$ cat src/rtl/fetch_pkg.sv
// rtl/fetch_pkg.sv - shared states and constants for the instruction fetch sequencer
package fetch_pkg;

  typedef enum logic [2:0] {
    IDLE   = 3'd0,
    FETCH0 = 3'd1,
    FETCH1 = 3'd2,
    FETCH2 = 3'd3,
    FETCH3 = 3'd4,
    VALID  = 3'd5
  } fetch_state_t;

  localparam int          INSTR_BYTES   = 4;
  localparam logic [1:0]  IO_REGION_TAG = 2'b11;
  localparam int          IO_TAG_MSB    = 7;
  localparam int          IO_TAG_LSB    = 6;
  localparam int          PC_RESET      = 0;

endpackage

$ cat src/rtl/instr_assembler.sv
// rtl/instr_assembler.sv - byte-lane shadow register with whole-word commit
// The committed word only changes on commit, so readers never see a partial instruction.
module instr_assembler #(
  parameter int DATA_WIDTH  = 8,
  parameter int INSTR_BYTES = 4,
  parameter int LANE_W      = $clog2(INSTR_BYTES)
) (
  input  logic                              clk,
  input  logic                              reset,
  input  logic                              clear,
  input  logic                              wr_en,
  input  logic [LANE_W-1:0]                 lane_sel,
  input  logic [DATA_WIDTH-1:0]             wr_data,
  input  logic                              commit,
  output logic [DATA_WIDTH*INSTR_BYTES-1:0] word
);

  localparam int WORD_W = DATA_WIDTH * INSTR_BYTES;

  logic [WORD_W-1:0] shadow;
  logic [WORD_W-1:0] shadow_next;

  always_comb begin
    shadow_next = shadow;
    if (wr_en) shadow_next[lane_sel*DATA_WIDTH +: DATA_WIDTH] = wr_data;
  end

  always_ff @(posedge clk) begin
    if (reset) begin
      shadow <= '0;
      word   <= '0;
    end else begin
      shadow <= clear ? '0 : shadow_next;
      // Commit merges the final lane written on this same edge.
      if (commit) word <= shadow_next;
    end
  end

endmodule

$ cat src/rtl/fetch_unit.sv
// rtl/fetch_unit.sv - PC-owning byte fetch sequencer; optional IO_FETCH_GUARD_EN aborts fetches from the IO region
module fetch_unit #(
  parameter int DATA_WIDTH  = 8,
  parameter int ADDR_WIDTH  = 8,
  parameter int INSTR_BYTES = fetch_pkg::INSTR_BYTES
) (
  input  logic                              clk,
  input  logic                              reset,
  input  logic                              start,
  input  logic                              pc_load,
  input  logic [ADDR_WIDTH-1:0]             pc_target,
  input  logic                              flush,
  input  logic                              ack,
  output logic [ADDR_WIDTH-1:0]             mem_addr,
  input  logic [DATA_WIDTH-1:0]             mem_q,
  output logic [DATA_WIDTH*INSTR_BYTES-1:0] instr,
  output logic                              instr_valid,
  output logic                              busy,
  output logic [ADDR_WIDTH-1:0]             pc,
  output logic                              fault
);
  import fetch_pkg::*;

  fetch_state_t          state;
  logic [ADDR_WIDTH-1:0] base;
  logic [ADDR_WIDTH-1:0] pc_next;
  logic [1:0]            lane_sel;
  logic                  in_fetch;
  logic                  io_hit;
  logic                  capture;
  logic                  commit;
  logic                  load_ok;

  always_comb begin
    in_fetch = (state == FETCH0) || (state == FETCH1) ||
               (state == FETCH2) || (state == FETCH3);
`ifdef IO_FETCH_GUARD_EN
    io_hit = in_fetch && (pc[IO_TAG_MSB:IO_TAG_LSB] == IO_REGION_TAG);
`else
    io_hit = 1'b0;
`endif
    case (state)
      FETCH1:  lane_sel = 2'd1;
      FETCH2:  lane_sel = 2'd2;
      FETCH3:  lane_sel = 2'd3;
      default: lane_sel = 2'd0;
    endcase
    capture = in_fetch && !flush && !io_hit;
    commit  = capture && (state == FETCH3);
    // pc_load is only honoured outside FETCH, or together with a flush.
    load_ok = pc_load && (!in_fetch || flush);

    pc_next = pc;
    if (load_ok)       pc_next = pc_target;
    else if (in_fetch) begin
      if (flush)        pc_next = base;
      else if (!io_hit) pc_next = pc + ADDR_WIDTH'(1);
    end
  end

  always_ff @(posedge clk) begin
    if (reset) begin
      state       <= IDLE;
      pc          <= ADDR_WIDTH'(PC_RESET);
      mem_addr    <= ADDR_WIDTH'(PC_RESET);
      base        <= ADDR_WIDTH'(PC_RESET);
      busy        <= 1'b0;
      instr_valid <= 1'b0;
      fault       <= 1'b0;
    end else begin
      pc       <= pc_next;
      mem_addr <= pc_next;
      if (load_ok) fault <= 1'b0;
      case (state)
        IDLE: begin
          if (start) begin
            state <= FETCH0;
            busy  <= 1'b1;
            base  <= pc_next;
          end
        end
        FETCH0, FETCH1, FETCH2, FETCH3: begin
          if (flush || io_hit) begin
            state <= IDLE;
            busy  <= 1'b0;
            if (!flush) fault <= 1'b1;
          end else begin
            case (state)
              FETCH0:  state <= FETCH1;
              FETCH1:  state <= FETCH2;
              FETCH2:  state <= FETCH3;
              default: begin
                state       <= VALID;
                busy        <= 1'b0;
                instr_valid <= 1'b1;
              end
            endcase
          end
        end
        VALID: begin
          if (flush) begin
            state       <= IDLE;
            instr_valid <= 1'b0;
          end else if (ack && start) begin
            state       <= FETCH0;
            instr_valid <= 1'b0;
            busy        <= 1'b1;
            base        <= pc_next;
          end else if (ack) begin
            state       <= IDLE;
            instr_valid <= 1'b0;
          end
        end
        default: begin
          state       <= IDLE;
          busy        <= 1'b0;
          instr_valid <= 1'b0;
        end
      endcase
    end
  end

  instr_assembler #(
    .DATA_WIDTH (DATA_WIDTH),
    .INSTR_BYTES(INSTR_BYTES),
    .LANE_W     (2)
  ) u_asm (
    .clk     (clk),
    .reset   (reset),
    .clear   (in_fetch && flush),
    .wr_en   (capture),
    .lane_sel(lane_sel),
    .wr_data (mem_q),
    .commit  (commit),
    .word    (instr)
  );

endmodule

$ cat config.mk
export PLATFORM = ihp-sg13g2
export DESIGN_NAME = fetch_unit
export DESIGN_NICKNAME = d
export VERILOG_FILES = /design/src/rtl/fetch_pkg.sv /design/src/rtl/instr_assembler.sv /design/src/rtl/fetch_unit.sv
export SDC_FILE = /design/constraint.sdc
export NUM_CORES = 1
export LEC_CHECK = 0
export BUFFER_PORTS_ARGS = -buffer_cell sg13g2_buf_4
export CAP_MARGIN = 10
export CORE_ASPECT_RATIO = 1.1
export CORE_MARGIN = 20
export CORE_UTILIZATION = 51
export CTS_CLUSTER_SIZE = 5
export DETAILED_ROUTE_END_ITERATION = 16
export PLACE_DENSITY = 0.78
export REMOVE_ABC_BUFFERS = 1
export SLEW_MARGIN = 20
export SYNTH_ARGS = -nofsm -noshare
export SYNTH_HDL_FRONTEND = slang
export SYNTH_SLANG_ARGS = --single-unit
$ cat constraint.sdc
create_clock -name clk -period 1.1 [get_ports clk]
set_clock_uncertainty 0.1 [all_clocks]
set_input_delay 0.22 -clock clk [delete_from_list [all_inputs] [get_ports clk]]
set_output_delay 0.22 -clock clk [all_outputs]
set_load 0.05 [all_outputs]
$ cat ihp-sg13g2_excerpts/config.mk
# Some lines of ihp-sg13g2/config.mk
# The design's config.mk overrides what is set with ?=.
export DONT_USE_CELLS += \
sg13g2_lgcp_1 \
sg13g2_sighold \
sg13g2_slgcp_1 \
sg13g2_dfrbp_2
export IO_PLACER_V ?= Metal2
export IO_PLACER_H ?= Metal3
export MIN_ROUTING_LAYER    ?= Metal2
export MAX_ROUTING_LAYER    ?= Metal5
$ cat ihp-sg13g2_excerpts/tech.lef
# Some lines of ihp-sg13g2/lef/sg13g2_tech.lef
LAYER Metal2
  TYPE ROUTING ;
  DIRECTION VERTICAL ;
  PITCH 0.48 ;
  WIDTH 0.20 ;
END Metal2
LAYER Metal3
  TYPE ROUTING ;
  DIRECTION HORIZONTAL ;
  PITCH 0.42 ;
  WIDTH 0.20 ;
END Metal3
LAYER Metal4
  TYPE ROUTING ;
  DIRECTION VERTICAL ;
  PITCH 0.48 ;
  WIDTH 0.20 ;
END Metal4
LAYER Metal5
  TYPE ROUTING ;
  DIRECTION HORIZONTAL ;
  PITCH 0.42 ;
  WIDTH 0.20 ;
END Metal5
# Some lines of ihp-sg13g2/lef/sg13g2_stdcell.lef
SITE CoreSite
  CLASS CORE ;
  SIZE 0.48 BY 3.78 ;
END CoreSite
$ cat ihp-sg13g2_excerpts/setRC.tcl
# Some lines of ihp-sg13g2/setRC.tcl
# kohm/um and pF/um, for estimates until the routed wires are extracted.
set_layer_rc -layer Metal2 -resistance 2.53519E-03 -capacitance 1.69121E-04
set_layer_rc -layer Metal3 -resistance 1.54329E-03 -capacitance 1.82832E-04
set_layer_rc -layer Metal4 -resistance 6.31424E-04 -capacitance 1.66454E-04
set_layer_rc -layer Metal5 -resistance 6.84051E-04 -capacitance 8.57431E-05
set_wire_rc -signal -resistance 2.07259E-03 -capacitance 1.73072E-04
set_wire_rc -clock -resistance 2.48603E-03 -capacitance 1.44812E-04
$ cat ihp-sg13g2_excerpts/cells.lib
/* Excerpt of the cell library that the flow read, with its values unchanged. It holds, for a
   selection of cell families, the type with the most instances after synthesis (run 1). Some cells
   of the worst setup path after synthesis (run 1) are included. Delay tables are given for some
   arcs of that path. Further tables are examples, with their first few index points only. Other
   cells, attributes and tables are omitted. */
/* ihp-sg13g2/lib/sg13g2_stdcell_typ_1p20V_25C.lib */
library (sg13g2_stdcell_typ_1p20V_25C) {
  delay_model : table_lookup;
  capacitive_load_unit (1,pf);
  leakage_power_unit : "1pW";
  time_unit : "1ns";
  voltage_unit : "1V";
  input_threshold_pct_fall : 50;
  input_threshold_pct_rise : 50;
  nom_temperature : 25;
  nom_voltage : 1.2;
  output_threshold_pct_fall : 50;
  output_threshold_pct_rise : 50;
  slew_lower_threshold_pct_fall : 20;
  slew_lower_threshold_pct_rise : 20;
  slew_upper_threshold_pct_fall : 80;
  slew_upper_threshold_pct_rise : 80;
  operating_conditions (sg13g2_stdcell_typ_1p20V_25C) {
    process : 1;
    temperature : 25;
    voltage : 1.2;
  }
  power_lut_template (POWER_7x7ds1) {
    variable_1 : input_transition_time;
    variable_2 : total_output_net_capacitance;
  }
  lu_table_template (TIMING_DELAY_7x7ds1) {
    variable_1 : input_net_transition;
    variable_2 : total_output_net_capacitance;
  }
  power_lut_template (passive_POWER_7x1ds1) {
    variable_1 : input_transition_time;
  }
  cell (sg13g2_a21oi_1) {
    area : 9.072;
    cell_leakage_power : 114.477;
    pin (Y) {
      direction : "output";
      function : "!((A1*A2)+B1)";
      max_capacitance : 0.3;
    }
    pin (A1) {
      direction : "input";
      capacitance : 0.00301392;
    }
    pin (A2) {
      direction : "input";
      capacitance : 0.00304949;
    }
    pin (B1) {
      direction : "input";
      capacitance : 0.00287829;
    }
  }
  cell (sg13g2_buf_4) {
    area : 14.5152;
    pin (X) {
      direction : "output";
      function : "A";
      max_capacitance : 1.2;
      timing () {
        related_pin : "A";
        timing_sense : positive_unate;
        timing_type : combinational;
        cell_rise (TIMING_DELAY_7x7ds1) {
          index_1 ("0.0186, 0.0966, 0.174, 0.3294, 0.6408, 1.263, 2.5074");
          index_2 ("0.001, 0.0936, 0.156, 0.2592, 0.432, 0.72, 1.2");
          values ( \
            "0.0708627, 0.146472, 0.190494, 0.262318, 0.382614, 0.582578, 0.915767", \
            "0.112562, 0.189354, 0.233147, 0.305124, 0.425221, 0.625319, 0.958699", \
            "0.142069, 0.221334, 0.264958, 0.336668, 0.456993, 0.657009, 0.989728", \
            "0.186016, 0.270647, 0.313167, 0.384914, 0.504516, 0.704125, 1.03711", \
            "0.250398, 0.343617, 0.387176, 0.458528, 0.576566, 0.774763, 1.10751", \
            "0.343592, 0.452729, 0.497676, 0.567669, 0.685707, 0.882699, 1.21466", \
            "0.476174, 0.609273, 0.659483, 0.731131, 0.84833, 1.04444, 1.3752" \
          );
        }
      }
    }
    pin (A) {
      direction : "input";
      capacitance : 0.00370215;
    }
  }
  cell (sg13g2_dfrbpq_1) {
    area : 48.9888;
    cell_leakage_power : 510.516;
    pin (Q) {
      direction : "output";
      function : "IQ";
      max_capacitance : 0.3;
    }
    pin (CLK) {
      direction : "input";
      capacitance : 0.00276968;
      internal_power () {
        rise_power (passive_POWER_7x1ds1) {
          index_1 ("0.0186, 0.0966, 0.174");
          values ( \
            "0.0110468, 0.0106605, 0.0106869" \
          );
        }
      }
    }
    pin (D) {
      direction : "input";
      capacitance : 0.00141962;
    }
    pin (RESET_B) {
      direction : "input";
      capacitance : 0.00508666;
    }
    ff (IQ,IQN) {
      clear : "RESET_B'";
      clocked_on : "CLK";
      next_state : "D";
    }
  }
  cell (sg13g2_nand2_1) {
    area : 7.2576;
    cell_leakage_power : 81.2456;
    pin (Y) {
      direction : "output";
      function : "!(A*B)";
      max_capacitance : 0.3;
      internal_power () {
        related_pin : "B";
        rise_power (POWER_7x7ds1) {
          index_1 ("0.0186, 0.0966, 0.174");
          index_2 ("0.001, 0.0234");
          values ( \
            "0.00191815, 0.00206323", \
            "0.00176814, 0.00192937", \
            "0.00188254, 0.00186873" \
          );
        }
      }
    }
    pin (A) {
      direction : "input";
      capacitance : 0.00288593;
    }
    pin (B) {
      direction : "input";
      capacitance : 0.00297812;
    }
  }
  cell (sg13g2_nor3_1) {
    area : 9.072;
    cell_leakage_power : 95.0841;
    pin (Y) {
      direction : "output";
      function : "!(A+B+C)";
      max_capacitance : 0.3;
    }
    pin (A) {
      direction : "input";
      capacitance : 0.00301098;
    }
    pin (B) {
      direction : "input";
      capacitance : 0.00302226;
    }
    pin (C) {
      direction : "input";
      capacitance : 0.00289876;
    }
  }
  cell (sg13g2_o21ai_1) {
    area : 9.072;
    pin (Y) {
      direction : "output";
      function : "!((A1+A2)*B1)";
      max_capacitance : 0.3;
      timing () {
        related_pin : "A2";
        timing_sense : negative_unate;
        timing_type : combinational;
        cell_rise (TIMING_DELAY_7x7ds1) {
          index_1 ("0.0186, 0.0966, 0.174, 0.3294, 0.6408, 1.263, 2.5074");
          index_2 ("0.001, 0.0234, 0.039, 0.0648, 0.108, 0.18, 0.3");
          values ( \
            "0.0584838, 0.216364, 0.323736, 0.501108, 0.797254, 1.29094, 2.11355", \
            "0.0878974, 0.251992, 0.359716, 0.537206, 0.834034, 1.32767, 2.1505", \
            "0.108542, 0.286795, 0.394957, 0.572486, 0.869307, 1.3633, 2.186", \
            "0.138326, 0.351492, 0.466028, 0.646014, 0.942668, 1.43697, 2.25916", \
            "0.182284, 0.454787, 0.590403, 0.787454, 1.09313, 1.58775, 2.4096", \
            "0.246029, 0.602823, 0.773941, 1.01491, 1.36082, 1.8818, 2.7062", \
            "0.341258, 0.812032, 1.03885, 1.34698, 1.78162, 2.39048, 3.28783" \
          );
        }
      }
    }
    pin (A1) {
      direction : "input";
      capacitance : 0.00337155;
    }
    pin (A2) {
      direction : "input";
      capacitance : 0.0033406;
    }
    pin (B1) {
      direction : "input";
      capacitance : 0.00320963;
    }
  }
}
* Yosys cells after proc, flatten, opt, wreduce, memory -nomap -nowiden
Index checks and enable logic that the tools add are counted.
** Cells by class
- Add/subtract/negate cells :: 2
- Mux-type cells :: 29
- Shift-type cells :: 2
- Reduce and logical (&&, ||, !) cells :: 20
- Eq/ne operators :: 12
- Bitwise gates (word level) :: 1
** Operators by type and width (number)
- two-way mux 8 bit :: 6
- negator 5 -> 34 bit :: 1
- variable shift 8 x 34 -> 32 bit (first input constant) :: 1
- indexed part select 8 x 34 -> 32 bit :: 1
- bitwise mux 32 bit :: 1
- two-way mux 32 bit :: 1
- case mux 3 bit (3 select lines) :: 2
- case mux 8 bit (2 select lines) :: 1
- two-way mux 3 bit :: 5
- AND reduction 4 bit :: 3
- two-way mux 1 bit :: 10
- != test 2 bit (second input constant) :: 5
- adder 8 x 1 -> 8 bit (second input constant) :: 1
- equality test 3 x 2 -> 1 bit (second input constant) :: 2
- equality test 3 bit (second input constant) :: 2
- case mux 1 bit (3 select lines) :: 2
- case mux 2 bit (3 select lines) :: 1
- logical AND 1 bit :: 5
- logical OR 1 bit :: 4
- != test 4 bit (second input constant) :: 1
- OR reduction 4 bit :: 1
- equality test 3 x 1 -> 1 bit (second input constant) :: 1
- logical NOT 3 bit :: 1
- != test 3 bit (second input constant) :: 1
- other kinds (6) :: 7
** Storage, ports and cells
- Bits in registers :: 85
- Output and inout port bits :: 51
- Logic and storage cells :: 73

* Longest topological paths before layout
Gate-level depths: netlist (run 1).
- Word-level depth :: 11
- Gate-level depth with buffers :: 8
- Depth with buffers taken out :: 4

* Hierarchy
From an unflattened synthesis (run 1), not the netlist that was laid out.
** Second synthesis, totals
- Cell total of the unflattened synthesis :: 449
- Area, all modules :: 7613.9 um^2
** By module, submodules not included
- instr_assembler :: sequential area each 3135.3 um^2, area each 5010.5 um^2, cells an instance 257, times used 1
- fetch_unit :: sequential area each 1028.8 um^2, area each 2603.5 um^2, cells an instance 192, times used 1

* Worst setup path after synthesis (run 1)
Ideal clock, no wire load.
- Path kind :: register to register
- Start point :: register state[0]
- End point :: register u_asm.shadow[6]
- Data arrival time :: 0.901 ns
- Path slack :: -0.023 ns
- Data required time :: 0.878 ns
- Stages on the path, launching flop included :: 9
- Library setup time :: 0.122 ns
- Path through :: dfrbpq_1 > buf_8 > o21ai_1 > buf_4 > nand2_2 > o21ai_1 > buf_8 > buf_16 > a21oi_2
** On the way
- Cells in the longest elaborated chain, start to end :: 6
- Elaborated cells on any way between the ends :: 16
** Ends and longest elaborated chain
- start: declaration :: RTL line fetch_unit.sv:24 : fetch_state_t state;
- start signal: assignment :: RTL line fetch_unit.sv:63 : state <= IDLE;
- start signal: assignment :: RTL line fetch_unit.sv:77 : state <= FETCH0;
- start signal: assignment :: RTL line fetch_unit.sv:84 : state <= IDLE;
- equality test 3 bit, or another cell as far along :: RTL line fetch_unit.sv:36, fetch_unit.sv:42
- case mux 2 bit (3 select lines) or logical OR 1 bit (tied branches) :: RTL line fetch_unit.sv:42, fetch_unit.sv:35
- negator 5 -> 34 bit or logical OR 1 bit (tied branches) :: RTL line instr_assembler.sv:25, fetch_unit.sv:35
- indexed part select 8 x 34 -> 32 bit, or another cell as far along :: RTL line instr_assembler.sv:25 : if (wr_en) shadow_next[lane_sel*DATA_WIDTH +: DATA_WIDTH] = wr_data;
- bitwise mux 32 bit, or another cell as far along :: RTL line instr_assembler.sv:25
- two-way mux 32 bit or OR reduction 2 bit (tied branches)
- end signal: assignment :: RTL line instr_assembler.sv:33 : shadow <= clear ? '0 : shadow_next;
- end: declaration :: RTL line instr_assembler.sv:20 : logic [WORD_W-1:0] shadow;
Several ways; a longest one is shown, not always the timed one.
A chain may end at the register's enable or synchronous reset.

* Worst setup path after layout (run 1)
- Start point :: register state[2]
- End point :: register base[4]
** On the way
- Cells in the longest elaborated chain, start to end :: 11
- Elaborated cells on any way between the ends :: 23
** Ends and longest elaborated chain
- equality test 3 x 1 -> 1 bit or equality test 3 x 2 -> 1 bit (tied branches) :: RTL line fetch_unit.sv:35 : in_fetch = (state == FETCH0) || (state == FETCH1) ||
- logical OR 1 bit (2 in series) :: RTL line fetch_unit.sv:35
- logical OR 1 bit :: RTL line fetch_unit.sv:36 : (state == FETCH2) || (state == FETCH3);
- logical NOT 1 bit :: RTL line fetch_unit.sv:51 : load_ok = pc_load && (!in_fetch || flush);
- logical OR 1 bit :: RTL line fetch_unit.sv:51
- logical AND 1 bit :: RTL line fetch_unit.sv:51
- two-way mux 8 bit :: RTL line fetch_unit.sv:54 : if (load_ok) pc_next = pc_target;
- two-way mux 8 bit :: RTL line fetch_unit.sv:104 : end else if (ack && start) begin
- two-way mux 8 bit :: RTL line fetch_unit.sv:101 : if (flush) begin
- case mux 8 bit (2 select lines) :: RTL line fetch_unit.sv:74 : case (state)
- end signal: assignment :: RTL line fetch_unit.sv:66 : base <= ADDR_WIDTH'(PC_RESET);
- end signal: assignment :: RTL line fetch_unit.sv:79 : base <= pc_next;
- end signal: assignment :: RTL line fetch_unit.sv:108 : base <= pc_next;
- end: declaration :: RTL line fetch_unit.sv:25 : logic [ADDR_WIDTH-1:0] base;
Several ways; a longest one is shown, not always the timed one. The select of a mux whose other input is x is not followed.

* The excerpt's cells in the synthesized netlist (run 1)
** Cells by type
- dfrbpq_1 :: number 77, area 3772.1 um^2
- nand2_1 :: number 50, area 362.9 um^2
- nor3_1 :: number 32, area 290.3 um^2
- a21oi_1 :: number 30, area 272.2 um^2
- o21ai_1 :: number 18, area 163.3 um^2
- buf_4 :: number 4, area 58.1 um^2
- other types (29) :: number 247, area 2601.8 um^2
- total :: number 458, area 7520.6 um^2

* Worst setup path after synthesis (run 1), arc by arc
Ideal clock, no wire load.
** Launch
- Path kind :: register to register
- Clock arrival at the launching flip-flop :: 0.0000 ns
** Arc by arc
- dfrbpq_1 :: arc CLK->Q, edges rise->fall, slew at the input 0.0000 ns, load capacitance 0.0084 pF, cell delay 0.1635 ns
- buf_8 :: arc A->X, edges fall->fall, slew at the input 0.0358 ns, load capacitance 0.0210 pF, cell delay 0.0783 ns
- o21ai_1 :: arc A1->Y, edges fall->rise, slew at the input 0.0240 ns, load capacitance 0.0039 pF, cell delay 0.0889 ns
- buf_4 :: arc A->X, edges rise->rise, slew at the input 0.0800 ns, load capacitance 0.0326 pF, cell delay 0.1298 ns
- nand2_2 :: arc A->Y, edges rise->fall, slew at the input 0.0511 ns, load capacitance 0.0180 pF, cell delay 0.0770 ns
- o21ai_1 :: arc A2->Y, edges fall->rise, slew at the input 0.0692 ns, load capacitance 0.0087 pF, cell delay 0.1333 ns
- buf_8 :: arc A->X, edges rise->rise, slew at the input 0.1264 ns, load capacitance 0.0579 pF, cell delay 0.1260 ns
- buf_16 :: arc A->X, edges rise->rise, slew at the input 0.0460 ns, load capacitance 0.0578 pF, cell delay 0.0805 ns
- a21oi_2 :: arc B1->Y, edges rise->fall, slew at the input 0.0294 ns, load capacitance 0.0014 pF, cell delay 0.0233 ns
** End of the path
- Data arrival time :: 0.9006 ns
- Data required time :: 0.8780 ns
- Path slack :: -0.0226 ns

==> qor.txt, run 1 <==
Worst setup SP type: flop
switch share: 0.205
Comb pwr share: 0.159
Clock Pin Slew Worst Setup and Hold Paths: 0.04 ns
synthesized area: 0.00752 mm2
setup TNS: -9.07 ns
violated checks: max-fanout violations, negative setup slack
RSZ-0062 raised after global routing: yes
number of DRC markers in iteration 0: 396
drt pass-1 iters: 5
fmax: 718 MHz
Core ar.: 0.0139 mm2
critical path required time: 1.17 ns
first-pass GRT wire length: 26700 um
initial antenna violation count: 0
DRC viols: 0
diode count: 0
max cap viols: 0
gpl congestion: 0.521
sequential area share after synthesis: 0.502
synth top area cells: dfrbpq_1 (50%), nand2_1 (4.8%), a21oi_2 (4.2%)
share of cells above drive strength 1: 0.422
hold path startpoint: pc_target[2]
Reg2Reg Depth: 9
die area: 0.0261 mm2
Max Slew Vio Count: 0
DP HPWL: 12600 um
clock sinks: 77
GRT Util Overall: 0.0909
switching pwr: 1420 uW
routed wire length: 21100 um
CTS H-tree lvls: 4
status: complete, but fails checks
critical path type: reg2reg
Hold Path Depth: 5
Crit path arrival time: 1.47 ns
HP Class: in2reg
Synth area leader: dfrbpq_1
grt total ovfl: 0
per-cell routed wire length: 29.5 um
Slew @ Worst Pin: 0.237 ns
clock share of power: 0.269
Crit. End Element: flop
drt via density: 6.33
Ys Warns: 1
Die Ht: 167 um
fin crit share: 1.27
Initial Util: 0.540
crit path time final: 1.39 ns
I/O pins: 73
CP max FO: 8
CTS tree: built
Max VDD drop: 8.01 mV
top-area cell type share of the netlist area: 0.502
Flop pwr share: 0.572
Cells after Synth: 458
r2r endpoint: base[4]$_SDFFE_PP0P_
pins over their fanout limit: 1
vias in the first global route: 4046
largest net degree at the start of global routing: 17
Area Growth Syn to Fin: 55.3%
post-synthesis register bit count: 77
post-synthesis cell type count: 35
Mean Syn Cell Area: 16.4 um2
Worst Setup SP: state[2]$_SDFFE_PP0P_
width of the die: 156 um
# rows: 32
post-layout util: 0.838
P_leak: 0.271 uW
R2R Path Start: state[2]$_SDFFE_PP0P_
hold_ws: 0.0761 ns
FF-to-FF setup slack: -0.29 ns
pwr dens: 594 mW/mm2
Final Hold Viols: 0
Final WS setup: -0.292 ns
Final #Nets: 734
port bufs: 71
Setup Viol. Count Final: 75
Max-slew headroom: 0.906
Well Taps: 0
Worst-Skew Late Latency: 0.34 ns
via count: 4512
total internal power: 5510 uW
root buf cell: buf_4
CTS buffer count: 17
clock tree buffer depth: 2
Hold EP: pc[2]$_SDFF_PP0_
remaining antenna violation count after routing: 0
[per-layer routing]
| metal | wire length, um | up-vias | track usage |
|---|---|---|---|
| Metal3 | 7810 | 328 | 0.132 |
| Metal1 | - | 2093 | - |
| Metal4 | 2560 | 8 | 0.00399 |
| Metal5 | 67 | - | 0 |
| Metal2 | 10600 | 2083 | 0.240 |
[sequential cells by signal, indices dropped and copies added (netlist names)]
register / cells
base: 8
busy: 1
instr_valid: 1
pc: 8
state: 3
u_asm.shadow: 24
u_asm.word: 32
[metrics by stage]
step / cell area, um2 / setup slack, ns / std cells / total power, uW
after detailed placement: 9560 / -0.201 / 655 / 4760
after global placement: 9560 / -0.159 / 655 / 4740
after global routing: 11700 / -0.296 / 713 / 7130
after CTS: 10600 / -0.188 / 702 / 6740
after floorplan: 7490 / -1.42 / 485 / 4380
final: 11700 / -0.292 / 713 / 6930
[final cells by class]
class	instances	area [um2]
Clock buffer	17	392
Inverter	15	81.6
Multi-Input combinational cell	315	3750
Clock inverter	3	16.3
Sequential cell	77	3790
Tie cell	78	566
Timing Repair Buffer	208	3080
Fill cell	410	2260
[how the worst max path moves through the flow]
stage | depth (start not counted) | to
2_1_floorplan | 4 | u_asm.shadow[0]$_SDFF_PP0_
3_3_place_gp | 7 | u_asm.shadow[2]$_SDFF_PP0_
3_5_place_dp | 7 | u_asm.shadow[2]$_SDFF_PP0_
4_1_cts | 7 | u_asm.shadow[9]$_SDFF_PP0_
5_1_grt | 6 | base[1]$_SDFFE_PP0P_
6_report | 9 | base[4]$_SDFFE_PP0P_
[power by group through the flow]
stage | Clock, uW | Combinational, uW | Sequential, uW
final | 1870 | 1100 | 3960
after global routing | 2000 | 1160 | 3970
after CTS | 1880 | 904 | 3950
after detailed placement | 0 | 775 | 3980
after global placement | 0 | 763 | 3980
after floorplan | 0 | 275 | 4100
[what timing repair did]
item | 4_1_cts | 5_1_grt
setup buffers | 19 | 14
resized for setup | 57 | 140
endpoints found under the hold margin | 33 | 0
endpoints found under the setup margin | 84 | 85
pin swaps | 25 | 50
hold buffers | 9 | 0
[cell usage in the layout, fill, tap and decap left out, types with 11 or more instances in the layout]
master / instances
a21oi_2: 41
tiehi: 77
a21oi_1: 11
dfrbpq_1: 68
nand2_1: 40
inv_1: 18
o21ai_1: 18
nor4_2: 22
buf_4: 68
nand2_2: 12
nor2_2: 25
buf_8: 61
buf_2: 24
nand3_1: 31
nor3_2: 27
buf_1: 57
[critical path: stages, from the launching register on]
cell and delay, ns:
dfrbpq_2 0.23, buf_1 0.09, o21ai_1 0.05, buf_2 0.10, buf_2 0.08, buf_8 0.08
buf_8 0.07, a21oi_2 0.07, o21ai_1 0.13, a221oi_1 0.22
[cell families after synthesis]
logic type | share of synthesized area
AO/OA/AOI/OAI | 0.129
XOR/XNOR | 0.00772
flip-flops | 0.502
other | 0.00193
AND/OR/NAND/NOR | 0.269
buffers and inverters | 0.0881
multiplexers | 0.00241
[synthesized netlist by cell type (all sizes together)]
master	count
a21o	5
a21oi	52
a221oi	9
a22oi	2
and2	4
and3	5
and4	4
buf	49
dfrbpq	77
inv	15
mux2	1
nand2	52
nand2b	6
nand3	31
nand3b	4
nand4	4
nor2	33
nor2b	10
nor3	32
nor4	27
o21ai	18
or2	7
or3	3
or4	2
tiehi	1
tielo	1
xnor2	4
No activity file was read; power rests on OpenSTA's default activity.
==> run 2, diff against run 1 <==
--- a/config.mk
+++ b/config.mk
@@ -5,11 +5,11 @@
 export SDC_FILE = /design/constraint.sdc
 export NUM_CORES = 1
 export LEC_CHECK = 0
+export ABC_AREA = 1
 export BUFFER_PORTS_ARGS = -buffer_cell sg13g2_buf_4
 export CAP_MARGIN = 10
 export CORE_ASPECT_RATIO = 1.1
-export CORE_MARGIN = 20
-export CORE_UTILIZATION = 51
+export CORE_UTILIZATION = 50
 export CTS_CLUSTER_SIZE = 5
 export DETAILED_ROUTE_END_ITERATION = 16
 export PLACE_DENSITY = 0.78
==> qor.txt, run 2 <==
CTS H-tree lvls: 4
drt via density: 5.60
synthesized area: 0.00663 mm2
CP max stage cell: dfrbpq_2
initial antenna violation count: 0
Max VDD drop: 15.3 mV
R2R Path Start: state[2]$_SDFFE_PP0P_
largest net degree at the start of global routing: 17
Area Growth Syn to Fin: 56.9%
P_leak: 0.263 uW
Ys Warns: 1
Max Slew Vio Count: 0
pwr dens: 744 mW/mm2
Post-DP Area: 0.00880 mm2
Clock Pin Slew Worst Setup and Hold Paths: 0.04 ns
clock tree buffer depth: 2
remaining antenna violation count after routing: 0
post-synthesis register bit count: 77
# hold bufs at CTS: 0
CP max FO: 7
Final WS setup: -0.187 ns
Finished Layout Cells: 655
port bufs: 71
diode count: 0
most frequent cell after synthesis: dfrbpq_1
Max-slew headroom: 0.905
Worst Setup SP: state[2]$_SDFFE_PP0P_
status: complete, but fails checks
die area: 0.0226 mm2
Reg2Reg Depth: 7
grt total ovfl: 0
r2r endpoint: u_asm.word[14]$_SDFFE_PP0P_
critical path required time: 1.21 ns
Setup Viol. Count Final: 76
vias in the first global route: 3513
area of the multi-input gates: 0.00276 mm2
DP Cell Count: 608
gpl congestion: 0.529
crit path cell chain: buf_8 -> nor2_2 -> buf_1 -> nand3_1 -> buf_2 -> a22oi_1 -> a21oi_1
crit path time final: 1.29 ns
Mean Syn Cell Area: 16.5 um2
post-synthesis cell type count: 28
Regs by FF count: u_asm.word x32, u_asm.shadow x24
RSZ-0062 raised after global routing: yes
Cells after Synth: 403
top-area cell type share of the netlist area: 0.569
fill count: 450
Die Ht: 156 um
max reg flops: 32
CP max stage delay: 0.24 ns
fmax: 777 MHz
Tot Pwr: 7740 uW
commonest non-fill, non-tap cell in the layout: tiehi
most instantiated cells after synthesis: dfrbpq_1 (77), o21ai_1 (52), a21oi_1 (47), nor2_1 (47), nand2_1 (45)
CTS buffer count: 17
share of cells above drive strength 1: 0.397
fin crit share: 1.17
Crit path arrival time: 1.40 ns
Setup crit end: u_asm.word[14]$_SDFFE_PP0P_
Initial Util: 0.517
HP Class: in2reg
pins over their fanout limit: 1
Core ar.: 0.0128 mm2
max cap viols: 0
GRT Util Overall: 0.0883
via count: 3665
I/O pins: 73
Final Hold Viols: 0
sequential area share after synthesis: 0.569
Top FF cell, synth: dfrbpq_1
Final #Nets: 676
Worst setup SP type: flop
FF-to-FF setup slack: -0.19 ns
number of DRC markers in iteration 0: 223
synth top area cells: dfrbpq_1 (57%), o21ai_1 (7.1%), a21oi_1 (6.4%)
drt pass-1 iters: 4
critical path type: reg2reg
Slew @ Worst Pin: 0.239 ns
width of the die: 145 um
# rows: 31
design area: 0.0104 mm2
Well Taps: 0
routed wire length: 15800 um
DP HPWL: 10600 um
Worst-Skew Late Latency: 0.34 ns
Synth area leader: dfrbpq_1
most frequent cells in the layout: tiehi (77), dfrbpq_1 (69), buf_4 (68), buf_1 (55), o21ai_1 (52)
DRC viols: 0
root buf cell: buf_4
per-cell routed wire length: 24.2 um
setup TNS: -8.75 ns
clock sinks: 77
violated checks: max-fanout violations, negative setup slack
CTS tree: built
first-pass GRT wire length: 22500 um
hold_ws: 0.0427 ns
largest register by flop count: u_asm.word
FF/Latch Area: 0.00379 mm2
Crit. End Element: flop
[run 2: cell count changes after synthesis, sizes merged, moves of 8 or more]
| cell | change |
|---|---|
| nor4 | -27 |
| nand2b | +10 |
| a221oi | -9 |
| buf | -19 |
| nand3 | -20 |
| nor3 | -25 |
| nor2 | +21 |
| a22oi | +8 |
| o21ai | +34 |
[run 2: layout make-up]
| class | count | share of cell area |
|---|---|---|
| flip-flops and latches | 77 | 0.364 |
| multi-input cells | 275 | 0.266 |
| repair buffers | 186 | 0.264 |
| tie cells | 78 | 0.0544 |
| clock buffers | 17 | 0.0377 |
| inverters | 19 | 0.0124 |
| clock inverters | 3 | 0.00157 |
[run 2: cells by family after synthesis]
kind of cell	synth area share
buffers and inverters	0.0594
AND/OR/NAND/NOR	0.198
flip-flops	0.569
AO/OA/AOI/OAI	0.165
other	0.00219
XOR/XNOR	0.00657
[run 2: power by group]
part | switching (uW) | internal, uW
registers | 93.5 | 4080
clock network | 747 | 1100
logic | 919 | 803
[run 2: layer usage]
metal	GRT usage	vias up	routed length, um
Metal1	-	1824	-
Metal2	0.238	1674	8520
Metal3	0.129	167	6330
Metal4	0.00188	0	978
Metal5	0	-	0
[run 2: per-stage QoR]
step | utilization | worst slack (ns)
6_report | 0.811 | -0.187
5_1_grt | 0.811 | -0.261
4_1_cts | 0.749 | -0.0983
3_5_place_dp | 0.686 | -0.186
3_3_place_gp | 0.686 | -0.121
2_1_floorplan | - | -0.494
[run 2: worst max-delay path: cells and delay by family (launching register included)]
family | cells | cell delay, ns
compound gates | 2 | 0.27
buf+inv | 3 | 0.35
flops | 1 | 0.24
simple gates | 2 | 0.22
[run 2: how the worst min path moves through the flow]
stage	slack [ns]	from	to	depth (start not counted)
6_report	0.04	mem_q[4]	u_asm.shadow[4]$_SDFF_PP0_	3
5_1_grt	0.02	mem_q[4]	u_asm.shadow[4]$_SDFF_PP0_	3
4_1_cts	0.02	mem_q[4]	u_asm.shadow[4]$_SDFF_PP0_	3
2_1_floorplan	0.17	reset	instr_valid$_SDFFE_PP0P_	1
3_5_place_dp	0.21	u_asm.word[28]$_SDFFE_PP0P_	u_asm.word[28]$_SDFFE_PP0P_	2
3_3_place_gp	0.21	u_asm.word[29]$_SDFFE_PP0P_	u_asm.word[29]$_SDFFE_PP0P_	2
[run 2: what timing repair did]
action | CTS | global route
pin swaps | 21 | 33
hold endpoints to repair | 0 | 0
resized for setup | 60 | 102
setup buffers | 10 | 19
endpoints found under the setup margin | 83 | 88
gates cloned | 0 | 0
==> run 3, diff against run 2 <==
--- a/config.mk
+++ b/config.mk
@@ -8,8 +8,10 @@
 export ABC_AREA = 1
 export BUFFER_PORTS_ARGS = -buffer_cell sg13g2_buf_4
 export CAP_MARGIN = 10
-export CORE_ASPECT_RATIO = 1.1
-export CORE_UTILIZATION = 50
+export CELL_PAD_IN_SITES_DETAIL_PLACEMENT = 2
+export CELL_PAD_IN_SITES_GLOBAL_PLACEMENT = 2
+export CORE_ASPECT_RATIO = 0.5
+export CORE_UTILIZATION = 33
 export CTS_CLUSTER_SIZE = 5
 export DETAILED_ROUTE_END_ITERATION = 16
 export PLACE_DENSITY = 0.78
==> qor.txt, run 3 (synthesis results as in run 2) <==
Area Growth Syn to Fin: 58.8%
Max-slew headroom: 0.891
Setup Viol. Count Final: 77
CP max stage cell: dfrbpq_2
FF/Latch Area: 0.00378 mm2
critical path required time: 1.17 ns
width of the die: 235 um
largest net degree at the start of global routing: 17
drt pass-1 iters: 4
Worst-Skew Late Latency: 0.30 ns
HP Class: in2reg
commonest non-fill, non-tap cell in the layout: tiehi
status: complete, but fails checks
root buf cell: buf_8
most frequent cells in the layout: tiehi (77), dfrbpq_1 (73), buf_4 (69), buf_1 (67), o21ai_1 (52)
design area: 0.0105 mm2
die area: 0.0318 mm2
crit path time final: 1.36 ns
I/O pins: 73
Worst Setup SP: state[1]$_SDFFE_PP0P_
critical path type: reg2reg
routed wire length: 19500 um
Comb pwr share: 0.190
Worst path most repeated cell: buf_2
violated checks: max-fanout violations, negative setup slack
Setup crit end: u_asm.word[9]$_SDFFE_PP0P_
CTS tree: built
GRT Util Overall: 0.0797
switch share: 0.227
initial antenna violation count: 0
clock sinks: 77
switching pwr: 2060 uW
largest register by flop count: u_asm.word
Die Ht: 135 um
first-pass GRT wire length: 28300 um
remaining antenna violation count after routing: 0
Final Hold Viols: 0
via count: 3561
max cap viols: 0
drt via density: 5.39
diode count: 0
Hold Path Depth: 3
Max Slew Vio Count: 0
max reg flops: 32
total internal power: 7010 uW
CP max FO: 5
DP HPWL: 12400 um
Well Taps: 0
RSZ-0062 raised after global routing: yes
pwr dens: 861 mW/mm2
CTS buffer count: 17
clock tree buffer depth: 2
port bufs: 71
CTS H-tree lvls: 4
r2r endpoint: u_asm.word[9]$_SDFFE_PP0P_
Reg2Reg Depth: 9
Final WS setup: -0.264 ns
Max VDD drop: 14.4 mV
FF-to-FF setup slack: -0.26 ns
fmax: 733 MHz
gpl congestion: 0.460
area of the multi-input gates: 0.00276 mm2
crit path cell chain: buf_2 -> buf_8 -> inv_2 -> nor2_2 -> buf_2 -> nand3_1 -> buf_4 -> a22oi_1 -> a21oi_1
Worst setup SP type: flop
DRC viols: 0
R2R Path Start: state[1]$_SDFFE_PP0P_
share of cells above drive strength 1: 0.371
P_leak: 0.649 uW
# hold bufs at CTS: 0
Core ar.: 0.0197 mm2
Finished Layout Cells: 661
number of DRC markers in iteration 0: 218
fill count: 1205
Flop pwr share: 0.459
Slew @ Worst Pin: 0.273 ns
Initial Util: 0.337
Regs by FF count: u_asm.word x32, u_asm.shadow x24
Final #Nets: 682
clock share of power: 0.351
Crit. End Element: flop
# rows: 26
per-cell routed wire length: 29.6 um
pins over their fanout limit: 1
vias in the first global route: 3864
Crit path arrival time: 1.44 ns
CP max stage delay: 0.19 ns
Post-DP Area: 0.00886 mm2
grt total ovfl: 0
fin crit share: 1.24
DP Cell Count: 603
Clock Pin Slew Worst Setup and Hold Paths: 0.03 ns
-- run 3: layout make-up --
type                            count  area share
Clock inverter                      3     0.00155
Sequential cell                    77       0.359
Clock buffer                       17      0.0712
Timing Repair Buffer              192       0.241
Inverter                           19      0.0109
Multi-Input combinational cell    275       0.262
Tie cell                           78      0.0538
-- run 3: what timing repair did --
action | in CTS | in global routing
pin swaps | 28 | 36
setup endpoints to repair | 81 | 83
setup buffers | 20 | 22
resized for setup | 89 | 30
-- run 3: critical path, delay by kind of cell (launching register included) --
kind	cells	cell delay (ns)
AO/OA/AOI/OAI	2	0.27
buffers and inverters	5	0.44
flip-flops	1	0.19
AND/OR/NAND/NOR	2	0.22
-- run 3: worst min-delay path by stage --
stage	from	endpoint	slack, ns
floorplan	reset	instr_valid$_SDFFE_PP0P_	0.17
global placement	instr_valid$_SDFFE_PP0P_	instr_valid$_SDFFE_PP0P_	0.20
detailed placement	instr_valid$_SDFFE_PP0P_	instr_valid$_SDFFE_PP0P_	0.21
CTS	pc_target[6]	pc[6]$_SDFF_PP0_	0.06
global route	pc_target[6]	pc[6]$_SDFF_PP0_	0.07
finish	mem_q[4]	u_asm.shadow[20]$_SDFF_PP0_	0.08
-- run 3: stage by stage --
stage | power (uW) | worst slack, ns | util | TNS, ns | hold WS, ns
floorplan | 4880 | -0.494 | - | -18.92 | 0.173
global placement | 5490 | -0.172 | 0.450 | -7.89 | 0.197
detailed placement | 5540 | -0.254 | 0.450 | -11.47 | 0.208
CTS | 8930 | -0.146 | 0.521 | -7.47 | 0.0633
global route | 9380 | -0.320 | 0.535 | -18.16 | 0.0689
finish | 9070 | -0.264 | 0.535 | -12.30 | 0.0796
-- run 3: power by group through the flow --
stage / Sequential (uW) / Clock (uW) / Combinational (uW)
after global placement: 4180 / 0 / 1310
after CTS: 4160 / 3180 / 1580
after detailed placement: 4190 / 0 / 1350
after global routing: 4180 / 3340 / 1860
after floorplan: 4380 / 0 / 493
final: 4160 / 3180 / 1720
-- run 3: layer usage --
| metal | GRT usage | vias to the layer above | wire length (um) | share of wire |
|---|---|---|---|---|
| Metal5 | 0 | - | 0 | 0 |
| Metal1 | - | 1836 | - | - |
| Metal2 | 0.223 | 1674 | 11900 | 0.61 |
| Metal4 | 0.00156 | 0 | 308 | 0.016 |
| Metal3 | 0.109 | 51 | 7330 | 0.38 |
